**config.mk**
```make
export PLATFORM = ihp-sg13g2
export DESIGN_NAME = spi_slave
export DESIGN_NICKNAME = d
export VERILOG_FILES = /design/src/rtl/spi_slave.sv
export SDC_FILE = /design/constraint.sdc
export NUM_CORES = 1
export LEC_CHECK = 0
export BUFFER_PORTS_ARGS = -buffer_cell sg13g2_buf_1
export CORE_ASPECT_RATIO = 0.5
export CORE_UTILIZATION = 46
export CTS_CLUSTER_DIAMETER = 40
export CTS_CLUSTER_SIZE = 5
export DETAILED_ROUTE_END_ITERATION = 8
export PLACE_DENSITY_LB_ADDON = 0.15
export SKIP_CTS_REPAIR_TIMING = 1
export SLEW_MARGIN = 5
export SYNTH_ARGS = -nofsm -noshare
export SYNTH_HDL_FRONTEND = slang
export SYNTH_SLANG_ARGS = --single-unit
```
**constraint.sdc**
```tcl
create_clock -name clk -period 1.05 [get_ports clk]
set_input_delay 0.21 -clock clk [delete_from_list [all_inputs] [get_ports clk]]
set_output_delay 0.21 -clock clk [all_outputs]
set_load 0.05 [all_outputs]
```
**src/rtl/spi_slave.sv**
```systemverilog
// Memory-mapped SPI mode-0 slave: 8-bit MSB-first frames, single-byte TX/RX buffers,
// level RX interrupt. SCK, SS_N and MOSI are synchronised into the clk domain.
module spi_slave #(
   parameter int unsigned SYNC_STAGES = 2,
   parameter logic [7:0]  DUMMY_BYTE  = 8'hFF
) (
   input  logic        clk,
   input  logic        rst,
   input  logic [31:0] data_i,
   input  logic [31:0] addr_i,
   input  logic        we_i,
   output logic [31:0] data_o,
   input  logic        spi_clk,
   input  logic        spi_ss,
   input  logic        spi_mosi,
   output logic        spi_miso,
   output logic        spi_miso_oe,
   output logic        int_sig_o
);

   localparam logic [0:0] ST_IDLE  = 1'b0;
   localparam logic [0:0] ST_SHIFT = 1'b1;

   logic [SYNC_STAGES-1:0] sck_sync;
   logic [SYNC_STAGES-1:0] ss_sync;
   logic [SYNC_STAGES-1:0] mosi_sync;
   logic                   sck_d;
   logic                   ss_d;
   logic                   sck_s;
   logic                   ss_s;
   logic                   mosi_s;
   logic                   sck_rise;
   logic                   sck_fall;
   logic                   ss_fall;
   logic                   ss_rise;

   logic [0:0] state;
   logic [3:0] bit_cnt;
   logic [7:0] tx_sh;
   logic [7:0] rx_sh;
   logic [7:0] rx_next;
   logic [7:0] tx_buf;
   logic [7:0] rx_buf;
   logic [7:0] load_val;
   logic       en;
   logic       rx_ie;
   logic       rx_valid;
   logic       rx_ovr;
   logic       tx_empty;
   logic       busy;
   logic       tx_load;
   logic       wr_ctrl;
   logic       wr_status;
   logic       wr_tx;
   logic       unused_bits;

   assign unused_bits = ^{addr_i[31:4], data_i[31:8]};

   // Synchroniser and edge history are deliberately not reset: a reset in the middle of
   // a frame must not fabricate an ss_n edge from the still-low pin.
   always_ff @(posedge clk) begin
      sck_sync  <= {sck_sync[SYNC_STAGES-2:0], spi_clk};
      ss_sync   <= {ss_sync[SYNC_STAGES-2:0], spi_ss};
      mosi_sync <= {mosi_sync[SYNC_STAGES-2:0], spi_mosi};
      sck_d     <= sck_s;
      ss_d      <= ss_s;
   end

   assign sck_s    = sck_sync[SYNC_STAGES-1];
   assign ss_s     = ss_sync[SYNC_STAGES-1];
   assign mosi_s   = mosi_sync[SYNC_STAGES-1];
   assign sck_rise = sck_s & ~sck_d;
   assign sck_fall = ~sck_s & sck_d;
   assign ss_fall  = ~ss_s & ss_d;
   assign ss_rise  = ss_s & ~ss_d;

   assign wr_ctrl   = we_i && (addr_i[3:0] == 4'h0);
   assign wr_status = we_i && (addr_i[3:0] == 4'h4);
   assign wr_tx     = we_i && (addr_i[3:0] == 4'h8);

   assign busy     = (state == ST_SHIFT);
   assign load_val = tx_empty ? DUMMY_BYTE : tx_buf;
   assign rx_next  = {rx_sh[6:0], mosi_s};

   // A byte starts either on frame entry or on the first SCK fall after a complete byte.
   always_comb begin
      tx_load = 1'b0;
      if (state == ST_IDLE) begin
         tx_load = ss_fall && en;
      end else if (!ss_rise && !sck_rise && sck_fall && (bit_cnt == 4'd8)) begin
         tx_load = 1'b1;
      end
   end

   // Statement order resolves same-cycle conflicts: W1C before byte completion,
   // TX-buffer consumption before a new TXDATA write.
   always_ff @(posedge clk) begin
      if (rst) begin
         state       <= ST_IDLE;
         bit_cnt     <= '0;
         tx_sh       <= '0;
         rx_sh       <= '0;
         tx_buf      <= '0;
         rx_buf      <= '0;
         en          <= 1'b0;
         rx_ie       <= 1'b0;
         rx_valid    <= 1'b0;
         rx_ovr      <= 1'b0;
         tx_empty    <= 1'b1;
         spi_miso    <= 1'b0;
         spi_miso_oe <= 1'b0;
         int_sig_o   <= 1'b0;
      end else begin
         int_sig_o <= rx_ie & rx_valid;

         if (wr_ctrl) begin
            en    <= data_i[0];
            rx_ie <= data_i[1];
         end
         if (wr_status) begin
            if (data_i[0]) rx_valid <= 1'b0;
            if (data_i[2]) rx_ovr   <= 1'b0;
         end

         if (tx_load) begin
            tx_sh    <= load_val;
            spi_miso <= load_val[7];
            bit_cnt  <= '0;
            tx_empty <= 1'b1;
         end
         if (wr_tx) begin
            tx_buf   <= data_i[7:0];
            tx_empty <= 1'b0;
         end

         case (state)
            ST_IDLE: begin
               if (ss_fall && en) begin
                  state       <= ST_SHIFT;
                  spi_miso_oe <= 1'b1;
               end
            end
            default: begin
               if (ss_rise) begin
                  state       <= ST_IDLE;
                  spi_miso_oe <= 1'b0;
                  spi_miso    <= 1'b0;
                  bit_cnt     <= '0;
               end else if (sck_rise) begin
                  rx_sh   <= rx_next;
                  bit_cnt <= bit_cnt + 4'd1;
                  if (bit_cnt == 4'd7) begin
                     rx_buf   <= rx_next;
                     rx_valid <= 1'b1;
                     if (rx_valid) rx_ovr <= 1'b1;
                  end
               end else if (sck_fall && (bit_cnt >= 4'd1) && (bit_cnt <= 4'd7)) begin
                  tx_sh    <= {tx_sh[6:0], 1'b0};
                  spi_miso <= tx_sh[6];
               end
            end
         endcase
      end
   end

   always_comb begin
      data_o = '0;
      case (addr_i[3:0])
         4'h0:    data_o = {30'd0, rx_ie, en};
         4'h4:    data_o = {28'd0, busy, rx_ovr, tx_empty, rx_valid};
         4'hC:    data_o = {24'd0, rx_buf};
         default: data_o = '0;
      endcase
   end

endmodule

```
**ihp-sg13g2_excerpts/config.mk**
```make
# From ihp-sg13g2/config.mk (excerpt)
# A value set with ?= is a default, which the design's own settings replace.
export DONT_USE_CELLS += \
sg13g2_lgcp_1 \
sg13g2_sighold \
sg13g2_slgcp_1 \
sg13g2_dfrbp_2
export CORE_MARGIN ?= 17.5
export PLACE_DENSITY ?= 0.65
export MIN_ROUTING_LAYER    ?= Metal2
export MAX_ROUTING_LAYER    ?= Metal5
```
**ihp-sg13g2_excerpts/tech.lef**
```lef
# From ihp-sg13g2/lef/sg13g2_tech.lef (excerpt)
LAYER Metal1
  TYPE ROUTING ;
  DIRECTION HORIZONTAL ;
  PITCH 0.42 ;
  WIDTH 0.16 ;
END Metal1
LAYER Metal2
  TYPE ROUTING ;
  DIRECTION VERTICAL ;
  PITCH 0.48 ;
  WIDTH 0.20 ;
END Metal2
LAYER Metal3
  TYPE ROUTING ;
  DIRECTION HORIZONTAL ;
  PITCH 0.42 ;
  WIDTH 0.20 ;
END Metal3
LAYER Metal4
  TYPE ROUTING ;
  DIRECTION VERTICAL ;
  PITCH 0.48 ;
  WIDTH 0.20 ;
END Metal4
LAYER Metal5
  TYPE ROUTING ;
  DIRECTION HORIZONTAL ;
  PITCH 0.42 ;
  WIDTH 0.20 ;
END Metal5
# From ihp-sg13g2/lef/sg13g2_stdcell.lef (excerpt)
SITE CoreSite
  CLASS CORE ;
  SIZE 0.48 BY 3.78 ;
END CoreSite
```
**ihp-sg13g2_excerpts/setRC.tcl**
```tcl
# From ihp-sg13g2/setRC.tcl (excerpt)
# kohm/um and pF/um, for estimates until the routed wires are extracted.
set_layer_rc -layer Metal2 -resistance 2.53519E-03 -capacitance 1.69121E-04
set_layer_rc -layer Metal3 -resistance 1.54329E-03 -capacitance 1.82832E-04
set_layer_rc -layer Metal4 -resistance 6.31424E-04 -capacitance 1.66454E-04
set_layer_rc -layer Metal5 -resistance 6.84051E-04 -capacitance 8.57431E-05
set_wire_rc -signal -resistance 2.07259E-03 -capacitance 1.73072E-04
set_wire_rc -clock -resistance 2.48603E-03 -capacitance 1.44812E-04
```
**ihp-sg13g2_excerpts/cells.lib**
```liberty
/* Parts of the Liberty data used for synthesis and timing (excerpt, values as in the source).
   Cells: for some kinds of gate, the type with the most instances after synthesis of run 1. Some
   cells of the worst setup path after synthesis of run 1 are included. Some of that path's arcs
   have their delay table, with only the index points near the path's slews and loads. Of an arc's
   conditions, only those that set its delay on the path are kept. Other cells, attributes and
   tables are omitted. */
/* ihp-sg13g2/lib/sg13g2_stdcell_typ_1p20V_25C.lib */
library (sg13g2_stdcell_typ_1p20V_25C) {
  delay_model : table_lookup;
  capacitive_load_unit (1,pf);
  leakage_power_unit : "1pW";
  time_unit : "1ns";
  voltage_unit : "1V";
  nom_temperature : 25;
  nom_voltage : 1.2;
  operating_conditions (sg13g2_stdcell_typ_1p20V_25C) {
    process : 1;
    temperature : 25;
    voltage : 1.2;
  }
  lu_table_template (TIMING_DELAY_7x7ds1) {
    variable_1 : input_net_transition;
    variable_2 : total_output_net_capacitance;
  }
  cell (sg13g2_a21o_1) {
    area : 12.7008;
    pin (X) {
      direction : "output";
      function : "((A1*A2)+B1)";
      timing () {
        related_pin : "A2";
        timing_sense : positive_unate;
        timing_type : combinational;
        when : "!B1";
        cell_rise (TIMING_DELAY_7x7ds1) {
          index_1 ("0.0186, 0.0966");
          index_2 ("0.001, 0.0234, 0.039");
          values ( \
            "0.0846909, 0.155278, 0.199183", \
            "0.117911, 0.188922, 0.232824" \
          );
        }
      }
    }
    pin (A1) {
      direction : "input";
      capacitance : 0.00271758;
    }
    pin (A2) {
      direction : "input";
      capacitance : 0.00280734;
    }
    pin (B1) {
      direction : "input";
      capacitance : 0.00263163;
    }
  }
  cell (sg13g2_a21oi_1) {
    area : 9.072;
    cell_leakage_power : 114.477;
    pin (Y) {
      direction : "output";
      function : "!((A1*A2)+B1)";
    }
    pin (A1) {
      direction : "input";
      capacitance : 0.00301392;
    }
    pin (A2) {
      direction : "input";
      capacitance : 0.00304949;
    }
    pin (B1) {
      direction : "input";
      capacitance : 0.00287829;
    }
  }
  cell (sg13g2_a221oi_1) {
    area : 14.5152;
    pin (Y) {
      direction : "output";
      function : "!((A1*A2)+(B1*B2)+C1)";
      timing () {
        related_pin : "B2";
        timing_sense : negative_unate;
        timing_type : combinational;
        when : "(A1 * !A2 * B1 * !C1)";
        cell_rise (TIMING_DELAY_7x7ds1) {
          index_1 ("0.0186, 0.0966, 0.174");
          index_2 ("0.001, 0.0234");
          values ( \
            "0.107336, 0.3069", \
            "0.136267, 0.33759", \
            "0.157489, 0.364341" \
          );
        }
      }
    }
    pin (A1) {
      direction : "input";
      capacitance : 0.00296655;
    }
    pin (A2) {
      direction : "input";
      capacitance : 0.00300247;
    }
    pin (B1) {
      direction : "input";
      capacitance : 0.00292453;
    }
    pin (B2) {
      direction : "input";
      capacitance : 0.00302059;
    }
    pin (C1) {
      direction : "input";
      capacitance : 0.0028559;
    }
  }
  cell (sg13g2_and4_1) {
    area : 14.5152;
    pin (X) {
      direction : "output";
      function : "(A*B*C*D)";
      timing () {
        related_pin : "D";
        timing_sense : positive_unate;
        timing_type : combinational;
        cell_rise (TIMING_DELAY_7x7ds1) {
          index_1 ("0.0966, 0.174");
          index_2 ("0.001, 0.0234, 0.039");
          values ( \
            "0.167619, 0.250848, 0.296248", \
            "0.188147, 0.272422, 0.317811" \
          );
        }
      }
    }
    pin (A) {
      direction : "input";
      capacitance : 0.00236977;
    }
    pin (B) {
      direction : "input";
      capacitance : 0.00249579;
    }
    pin (C) {
      direction : "input";
      capacitance : 0.00249119;
    }
    pin (D) {
      direction : "input";
      capacitance : 0.00249915;
    }
  }
  cell (sg13g2_buf_1) {
    area : 7.2576;
    cell_leakage_power : 110.317;
    pin (X) {
      direction : "output";
      function : "A";
    }
    pin (A) {
      direction : "input";
      capacitance : 0.00226339;
    }
  }
  cell (sg13g2_buf_4) {
    area : 14.5152;
    pin (X) {
      direction : "output";
      function : "A";
      timing () {
        related_pin : "A";
        timing_sense : positive_unate;
        timing_type : combinational;
        cell_rise (TIMING_DELAY_7x7ds1) {
          index_1 ("0.0186, 0.0966, 0.174");
          index_2 ("0.001, 0.0936, 0.156");
          values ( \
            "0.0708627, 0.146472, 0.190494", \
            "0.112562, 0.189354, 0.233147", \
            "0.142069, 0.221334, 0.264958" \
          );
        }
      }
    }
    pin (A) {
      direction : "input";
      capacitance : 0.00370215;
    }
  }
  cell (sg13g2_dfrbpq_1) {
    area : 48.9888;
    cell_leakage_power : 510.516;
    pin (Q) {
      direction : "output";
      function : "IQ";
      timing () {
        related_pin : "CLK";
        timing_sense : non_unate;
        timing_type : rising_edge;
        cell_fall (TIMING_DELAY_7x7ds1) {
          index_1 ("0.0186, 0.0966");
          index_2 ("0.001, 0.0234");
          values ( \
            "0.154285, 0.209118", \
            "0.191894, 0.246853" \
          );
        }
      }
    }
    pin (CLK) {
      direction : "input";
      capacitance : 0.00276968;
    }
    pin (D) {
      direction : "input";
      capacitance : 0.00141962;
    }
    pin (RESET_B) {
      direction : "input";
      capacitance : 0.00508666;
    }
    ff (IQ,IQN) {
      clear : "RESET_B'";
      clocked_on : "CLK";
      next_state : "D";
    }
  }
  cell (sg13g2_nor3_2) {
    area : 16.3296;
    pin (Y) {
      direction : "output";
      function : "!(A+B+C)";
      timing () {
        related_pin : "A";
        timing_sense : negative_unate;
        timing_type : combinational;
        cell_rise (TIMING_DELAY_7x7ds1) {
          index_1 ("0.0186, 0.0966, 0.174");
          index_2 ("0.001, 0.0468, 0.078");
          values ( \
            "0.0698204, 0.274513, 0.411829", \
            "0.0948904, 0.301871, 0.439684", \
            "0.109775, 0.323608, 0.461461" \
          );
        }
      }
    }
    pin (A) {
      direction : "input";
      capacitance : 0.00575969;
    }
    pin (B) {
      direction : "input";
      capacitance : 0.0057518;
    }
    pin (C) {
      direction : "input";
      capacitance : 0.00557185;
    }
  }
  cell (sg13g2_o21ai_1) {
    area : 9.072;
    pin (Y) {
      direction : "output";
      function : "!((A1+A2)*B1)";
      timing () {
        related_pin : "B1";
        timing_sense : negative_unate;
        timing_type : combinational;
        when : "(!A1 * A2)";
        cell_fall (TIMING_DELAY_7x7ds1) {
          index_1 ("0.0186, 0.0966");
          index_2 ("0.001, 0.0234, 0.039");
          values ( \
            "0.0305325, 0.125421, 0.189685", \
            "0.0513187, 0.164905, 0.230136" \
          );
        }
      }
    }
    pin (A1) {
      direction : "input";
      capacitance : 0.00337155;
    }
    pin (A2) {
      direction : "input";
      capacitance : 0.0033406;
    }
    pin (B1) {
      direction : "input";
      capacitance : 0.00320963;
    }
  }
}
```
== The excerpt's cells in the synthesized netlist of run 1 ==
Cells by type
  dfrbpq_1: number 51, area of all instances 2498.4 um^2
  a21oi_1: number 36, area of all instances 326.6 um^2
  buf_1: number 34, area of all instances 246.8 um^2
  o21ai_1: number 8, area of all instances 72.6 um^2
  a21o_1: number 7, area of all instances 88.9 um^2
  nor3_2: number 3, area of all instances 49.0 um^2
  a221oi_1: number 1, area of all instances 14.5 um^2
  and4_1: number 1, area of all instances 14.5 um^2
  buf_4: number 1, area of all instances 14.5 um^2
  other types (23): number 144, area of all instances 1356.9 um^2
  all cells: number 286, area of all instances 4682.7 um^2

== Slew, load and delay along the worst setup path after synthesis of run 1 ==
No wires, ideal clock.
Launch
  path kind: reg-to-reg
  launch clock arrival: 0.0000 ns
Arc by arc
  dfrbpq_1: timing arc CLK -> Q, edges rise -> fall, slew at the input 0.0000 ns, fanout 7, load capacitance 0.0232 pF, arc delay 0.1995 ns, output arrival 0.1995 ns
  nor3_2: timing arc A -> Y, edges fall -> rise, slew at the input 0.0780 ns, fanout 3, load capacitance 0.0135 pF, arc delay 0.1453 ns, output arrival 0.3449 ns
  and4_1: timing arc D -> X, edges rise -> rise, slew at the input 0.1244 ns, fanout 1, load capacitance 0.0039 pF, arc delay 0.1857 ns, output arrival 0.5305 ns
  buf_4: timing arc A -> X, edges rise -> rise, slew at the input 0.0428 ns, fanout 9, load capacitance 0.0272 pF, arc delay 0.1053 ns, output arrival 0.6359 ns
  a21o_1: timing arc A2 -> X, edges rise -> rise, slew at the input 0.0449 ns, fanout 4, load capacitance 0.0127 pF, arc delay 0.1328 ns, output arrival 0.7687 ns
  o21ai_1: timing arc B1 -> Y, edges rise -> fall, slew at the input 0.0690 ns, fanout 1, load capacitance 0.0030 pF, arc delay 0.0533 ns, output arrival 0.8220 ns
  a221oi_1: timing arc B2 -> Y, edges fall -> rise, slew at the input 0.0500 ns, fanout 1, load capacitance 0.0014 pF, arc delay 0.1227 ns, output arrival 0.9447 ns
At the end point
  arrival: 0.9447 ns
  required time: 0.9118 ns
  setup slack: -0.0329 ns

==> parameters.txt, run 1 <==
Parameter                              Value

STA
  Peak Freq    943 MHz
  Post-route minimum period    1.06 ns
  Final Cycle Share    101%
  PnR worst setup slack    -0.00992 ns
  Transition at the pin with the smallest max-transition slack    0.218 ns
  Unrepaired setup endpoints after global routing    yes
  Skew final    0.00326 ns
  Number of max-fanout violations in the final report    0
  Worst Hold Slack    0.118 ns
  Normalized max-slew margin    91.3%
  Final setup violation count    1
  Pins Over Slew Limit    0
  Final count of hold timing violations    0

Floorplanning
  Number of tap cells added at floorplan    0
  Overall die height    106 um
  Row count    18
  Core outline area    0.00967 mm^2
  Die area    0.0189 mm^2
  Die W    178 um
  Top-level I/O count    105
  Effective utilization at floorplan    48.4%

Layout
  Area used by multi-input combinational logic    0.00191 mm^2
  Number of fillers in the final layout    505
  Fraction of layout instances using a drive strength above 1    16.9%
  Layout Cell Area excl Fill    0.00608 mm^2
  Share of the core filled with cells    62.9%
  Number of nets in the layout    487
  Final non-filler cell total    420
  Most frequent cells in the layout    59 x buf_1, 51 x tiehi, 46 x dfrbpq_1
  Area growth from synthesis to layout    29.9%
  Antenna cell count    0
  Most common library cell in the layout ignoring fill and taps    buf_1
  Sequential standard cell area    0.00251 mm^2

Logic synthesis
  Number of library cell types mapped by synthesis    32
  Average size of a mapped cell    16.4 um^2
  Synth warnings    1
  Syn Std Cell Area    0.00468 mm^2
  Sequential-to-total area share from yosys stat    53.4%
  Main combinational cell family by area after synthesis    simple AND/OR/NAND/NOR gates
  Simple-Gate Fraction of Synth Area    21.5%
  Multiplexer fraction of the synthesized cell area    3.87%
  Compound-cell area share of the yosys netlist    12.6%
  Synth Register Bits    51
  Post-synthesis cell count    286
  Xor and xnor fraction of the mapped netlist area    0.620%

Global routing
  Global routing usage summed across all routing layers    6.23%
  Antenna violations before repair    0
  Vias in the first global route    2269
  First-pass GRT wire length    13.5 mm
  Maximum number of pins on one net before global-route repair    9
  Sum of overflow across all layers after global routing    0

Place
  Buffers added on ports    28
  Cell count after placement    392
  HPWL reported at the end of detailed placement    6.46 mm
  Routability congestion estimate    0.555
  Placed cell area    0.00556 mm^2

Clock tree
  CTS H-tree depth    3
  Clk root buf    buf_8
  Clock Latency Late Sink    0.17 ns
  Buffer depth of the longest clock path    2
  Clock buffer count from CTS    9
  Clock Pin Slew Worst Setup and Hold Paths    0.03 ns
  TritonCTS clock tree    done
  Clock net sink count    51

Power
  Maximum VDD drop    10.7 mV
  Ratio of total power to cell area    655 mW/mm^2
  Design Power    3.98 mW
  Leakage power summed over all cells    256 nW

Route
  Residual DRC    0
  Count of antenna-violating nets left after detailed routing    0
  Number of vias after detailed routing    2207
  Routed wirelength normalized by instance count    20.4 um
  Via-per-instance ratio    5.25
  First-pass iteration count of the detailed router    4
  Final routed wirelength across all metal layers    8.57 mm
  Violation count after the first detailed-routing iteration    107

Critical path
  Data arrival time of the critical path    1.11 ns
  Startpoint of the most critical setup path    bit_cnt[2]$_SDFF_PP0_
  Capturing element type of the critical path    register
  Critical path type    register to register
  Critical register-to-register path startpoint    bit_cnt[2]$_SDFF_PP0_
  Top fanout value on the critical path    4
  Critical path required time    1.10 ns
  Nature of the critical path startpoint    register
  Setup slack of the worst register-to-register path    -0.01 ns

Min path
  Start point of the worst min-delay path    spi_ss
  Path type of the worst min-delay path    input pin to register

Job
  Count of max-cap constraint violations    0

Status
  Status    finished with violations
  Violations in the final reports    negative setup slack
==> where the power goes <==
group,internal [mW],switching [mW]
clock network,0.645,0.474
logic,0.0459,0.167
registers,2.64,0.00921
==> worst max-delay path, stage by stage (launching register included) <==
cell and delay (ns):
dfrbpq_1 0.18, nor3_2 0.11, and4_2 0.23, buf_1 0.09, o21ai_1 0.12, buf_1 0.10
nand3_1 0.04, a21oi_1 0.06
==> area by class of cell <==
| class | count | share of cell area, % |
|---|---|---|
| tie | 75 | 8.95 |
| clock buffer | 9 | 3.49 |
| clock inverter | 5 | 0.447 |
| inverter | 9 | 0.955 |
| sequential | 51 | 41.2 |
| multi-input combinational | 187 | 31.4 |
| timing repair buffer | 84 | 13.5 |
==> layer usage <==
layer	up-vias	share of wire (%)	global-route usage, %	wire length, um
Metal3	41	44	9.94	3740
Metal2	989	54	15.7	4630
Metal5	-	0.035	0	3
Metal1	1175	-	-	-
Metal4	2	2.3	0	197
==> worst paths after layout <==
| check | to | cells past startpoint |
|---|---|---|
| max | bit_cnt[2]$_SDFF_PP0_ | 7 |
| min | ss_sync[0]$_DFF_P_ | 1 |
| max reg2reg | bit_cnt[2]$_SDFF_PP0_ | 7 |
| min reg2reg | ss_sync[1]$_DFF_P_ | 0 |
==> Yosys cell counts <==
cell type | instances | share of area [%]
nand4_1 | 1 | 0.23
buf_1 | 34 | 5.3
buf_8 | 2 | 1.0
nor2b_2 | 1 | 0.27
inv_4 | 1 | 0.23
nor2b_1 | 1 | 0.19
and3_1 | 2 | 0.54
inv_1 | 8 | 0.93
o21ai_1 | 8 | 1.5
or3_1 | 1 | 0.27
nor3_1 | 14 | 2.7
a22oi_1 | 8 | 1.9
nand2b_1 | 13 | 2.5
mux2_1 | 10 | 3.9
and4_1 | 1 | 0.31
nor4_1 | 1 | 0.23
nand3_1 | 13 | 2.5
nand2_1 | 32 | 5.0
or2_1 | 3 | 0.58
nand3b_1 | 1 | 0.27
buf_4 | 1 | 0.31
dfrbpq_1 | 51 | 53
xnor2_1 | 1 | 0.31
nor3_2 | 3 | 1.0
tiehi | 1 | 0.15
a21o_1 | 7 | 1.9
a221oi_1 | 1 | 0.31
nor2_1 | 15 | 2.3
xor2_1 | 1 | 0.31
and2_1 | 13 | 2.5
a21oi_1 | 36 | 7.0
tielo | 1 | 0.15
==> cells by family (layout without fill, tap and decap cells) <==
| kind of cell | Yosys count | after routing |
|---|---|---|
| AOI/OAI and AO/OA | 60 | 60 |
| xor gates and xnor gates | 2 | 2 |
| buffers and inverters | 46 | 107 |
| DFF | 51 | 51 |
| muxes | 10 | 10 |
| other | 2 | 75 |
| and+or+nand+nor | 115 | 115 |
==> per-stage QoR <==
stage	setup WS (ns)	TNS (ns)
2_1_floorplan	0.00988	0
3_3_place_gp	-0.0154	-0.0667
3_5_place_dp	-0.0458	-0.323
4_1_cts	-0.0531	-0.576
5_1_grt	-0.0886	-1.26
6_report	-0.00992	-0.00992
==> sequential cells by signal, indices dropped and copies added (netlist names), 2 cells and up <==
name,cells
tx_sh,7
mosi_sync,2
tx_buf,8
bit_cnt,4
ss_sync,2
rx_buf,8
rx_sh,7
sck_sync,2
Power figures use the tool's default switching activity.
==> run 2: changes to the inputs <==
--- a/config.mk
+++ b/config.mk
@@ -7,7 +7,7 @@
 export LEC_CHECK = 0
 export BUFFER_PORTS_ARGS = -buffer_cell sg13g2_buf_1
 export CORE_ASPECT_RATIO = 0.5
-export CORE_UTILIZATION = 46
+export CORE_UTILIZATION = 51
 export CTS_CLUSTER_DIAMETER = 40
 export CTS_CLUSTER_SIZE = 5
 export DETAILED_ROUTE_END_ITERATION = 8
==> constraint.sdc (replaced) <==
create_clock -name clk -period 1.2 [get_ports clk]
set_input_delay 0.24 -clock clk [delete_from_list [all_inputs] [get_ports clk]]
set_output_delay 0.24 -clock clk [all_outputs]
set_load 0.05 [all_outputs]
==> parameters.txt, run 2 (synthesized netlist as in run 1, its figures left out) <==
Parameter                              Value

Critical path
  Endpoint of the most critical setup path    tx_sh[0]$_SDFF_PP0_ (was bit_cnt[2]$_SDFF_PP0_)
  Critical path required time    1.29 ns (was 1.10 ns)
  Depth of the most critical reg-to-reg path    5 (was 7)
  Setup slack of the worst register-to-register path    0.08 ns (was -0.01 ns)
  Capturing element type of the critical path    register (unchanged)
  Startpoint of the most critical setup path    bit_cnt[2]$_SDFF_PP0_ (unchanged)
  Critical register-to-register path startpoint    bit_cnt[2]$_SDFF_PP0_ (unchanged)
  Critical register-to-register path endpoint    tx_sh[0]$_SDFF_PP0_ (was bit_cnt[2]$_SDFF_PP0_)
  Top fanout value on the critical path    4 (unchanged)
  Data arrival time of the critical path    1.21 ns (was 1.11 ns)
  Critical path type    register to register (unchanged)
  Nature of the critical path startpoint    register (unchanged)

Route
  Count of antenna-violating nets left after detailed routing    0 (unchanged)
  Routed wirelength normalized by instance count    20.6 um (was 20.4 um)
  Residual DRC    0 (unchanged)
  First-pass iteration count of the detailed router    4 (unchanged)
  Final routed wirelength across all metal layers    8.08 mm (was 8.57 mm)
  Via-per-instance ratio    5.27 (was 5.25)
  Number of vias after detailed routing    2073 (was 2207)
  Violation count after the first detailed-routing iteration    158 (was 107)

Floorplanning
  Row count    17 (was 18)
  Die W    171 um (was 178 um)
  Top-level I/O count    105 (unchanged)
  Die area    0.0175 mm^2 (was 0.0189 mm^2)
  Effective utilization at floorplan    54.0% (was 48.4%)
  Overall die height    103 um (was 106 um)
  Number of tap cells added at floorplan    0 (unchanged)
  Core outline area    0.00867 mm^2 (was 0.00967 mm^2)

STA
  Skew final    0.00473 ns (was 0.00326 ns)
  Transition at the pin with the smallest max-transition slack    0.226 ns (was 0.218 ns)
  Normalized max-slew margin    91.0% (was 91.3%)
  Peak Freq    895 MHz (was 943 MHz)
  Post-route minimum period    1.12 ns (was 1.06 ns)
  Final count of hold timing violations    0 (unchanged)
  Number of max-fanout violations in the final report    0 (unchanged)
  Final Cycle Share    93.1% (was 101%)
  PnR worst setup slack    0.0826 ns (was -0.00992 ns)
  Final setup violation count    0 (was 1)
  Pins Over Slew Limit    0 (unchanged)

Global routing
  Global routing usage on Metal2    16.0% (was 15.7%)
  Antenna violations before repair    0 (unchanged)
  Layer with the highest usage    Metal2 (unchanged)
  Sum of overflow across all layers after global routing    0 (unchanged)
  Global routing usage summed across all routing layers    6.41% (was 6.23%)
  Vias in the first global route    2107 (was 2269)
  Metal4 track demand over resource in global routing    0% (unchanged)
  First-pass GRT wire length    12.8 mm (was 13.5 mm)
  Maximum number of pins on one net before global-route repair    9 (unchanged)
  GR Metal3 Demand/Resource    10.2% (was 9.94%)

Clock tree
  CTS H-tree depth    3 (unchanged)
  Clock net sink count    51 (unchanged)
  Clock Latency Late Sink    0.23 ns (was 0.17 ns)
  Clk root buf    buf_4 (was buf_8)
  Clock Pin Slew Worst Setup and Hold Paths    0.05 ns (was 0.03 ns)
  Buffer depth of the longest clock path    2 (unchanged)
  Clock buffer count from CTS    9 (unchanged)
  TritonCTS clock tree    done (unchanged)

Layout
  Top Registers    rx_buf x8, tx_buf x8 (unchanged)
  Share of the core filled with cells    65.2% (was 62.9%)
  Final non-filler cell total    393 (was 420)
  Most common library cell in the layout ignoring fill and taps    tiehi (was buf_1)
  Fraction of layout instances using a drive strength above 1    8.91% (was 16.9%)
  Number of nets in the layout    460 (was 487)
  Number of fillers in the final layout    431 (was 505)
  Most frequent cells in the layout    51 x tiehi, 50 x dfrbpq_1, 41 x buf_1 (was 59 x buf_1, 51 x tiehi, 46 x dfrbpq_1)
  Area growth from synthesis to layout    20.7% (was 29.9%)
  Antenna cell count    0 (unchanged)

Place
  Pre-CTS setup slack    0.00888 ns (was -0.0458 ns)
  Buffers added on ports    28 (unchanged)
  Routability congestion estimate    0.536 (was 0.555)
  HPWL reported at the end of detailed placement    6.39 mm (was 6.46 mm)
  Cell count after placement    377 (was 392)

Min path
  Path type of the worst min-delay path    input pin to register (unchanged)
  Count of cells along the worst hold path    1 (unchanged)

Status
  Status    finished clean (was finished with violations)

Power
  Maximum VDD drop    7.58 mV (was 10.7 mV)
  Ratio of total power to cell area    555 mW/mm^2 (was 655 mW/mm^2)
  Leakage power summed over all cells    217 nW (was 256 nW)

Job
  Count of max-cap constraint violations    0 (unchanged)
[run 2: changes by cell type in the layout (fill, tap and decap cells not counted), sizes merged]
cell / delta
buf: -27
[run 2: cell type report]
class,instances,area [um^2],share of cell area (%)
repair buffers,57,573,10.1
tie cells,75,544,9.63
clock buffers,9,131,2.31
multi-input cells,187,1820,32.2
clock inverters,5,27.2,0.482
flip-flops and latches,51,2500,44.3
inverters,9,54.4,0.963
[run 2: stage by stage]
step / setup TNS (ns) / hold WS [ns] / power, mW / area [um^2]
2_1_floorplan: 0 / 0.184 / 2.48 / 5210
3_3_place_gp: 0 / 0.184 / 2.50 / 5440
3_5_place_dp: 0 / 0.186 / 2.51 / 5440
4_1_cts: -0.00645 / 0.0656 / 3.16 / 5600
5_1_grt: -0.0552 / 0.0410 / 3.25 / 5650
6_report: 0 / 0.0817 / 3.13 / 5650
[run 2: per-layer routing]
layer | part of all wire [%] | vias up | routed length [um]
Metal3 | 44 | 55 | 3580
Metal5 | 0 | - | 0
Metal4 | 3.5 | 0 | 279
Metal2 | 52 | 893 | 4220
Metal1 | - | 1125 | -
[run 2: how the worst min path moves through the flow]
stage / startpoint / endpoint / slack, ns
6_report: spi_mosi / mosi_sync[0]$_DFF_P_ / 0.08
5_1_grt: spi_mosi / mosi_sync[0]$_DFF_P_ / 0.04
4_1_cts: spi_mosi / mosi_sync[0]$_DFF_P_ / 0.07
3_5_place_dp: ss_sync[0]$_DFF_P_ / ss_sync[1]$_DFF_P_ / 0.19
3_3_place_gp: ss_sync[0]$_DFF_P_ / ss_sync[1]$_DFF_P_ / 0.18
2_1_floorplan: mosi_sync[0]$_DFF_P_ / mosi_sync[1]$_DFF_P_ / 0.18
[run 2: worst max-delay path, stage by stage (launching register included)]
cell and delay [ns]:
dfrbpq_1 0.22, nor3_2 0.14, and4_2 0.23, a21o_1 0.17
o21ai_1 0.07, a221oi_1 0.15
[run 2: where the power goes]
| group | switching, mW | internal (mW) | total [mW] |
|---|---|---|---|
| sequential | 0.00855 | 2.30 | 2.31 |
| combinational | 0.142 | 0.0347 | 0.176 |
| clock | 0.360 | 0.289 | 0.649 |
| total | 0.511 | 2.62 | 3.13 |
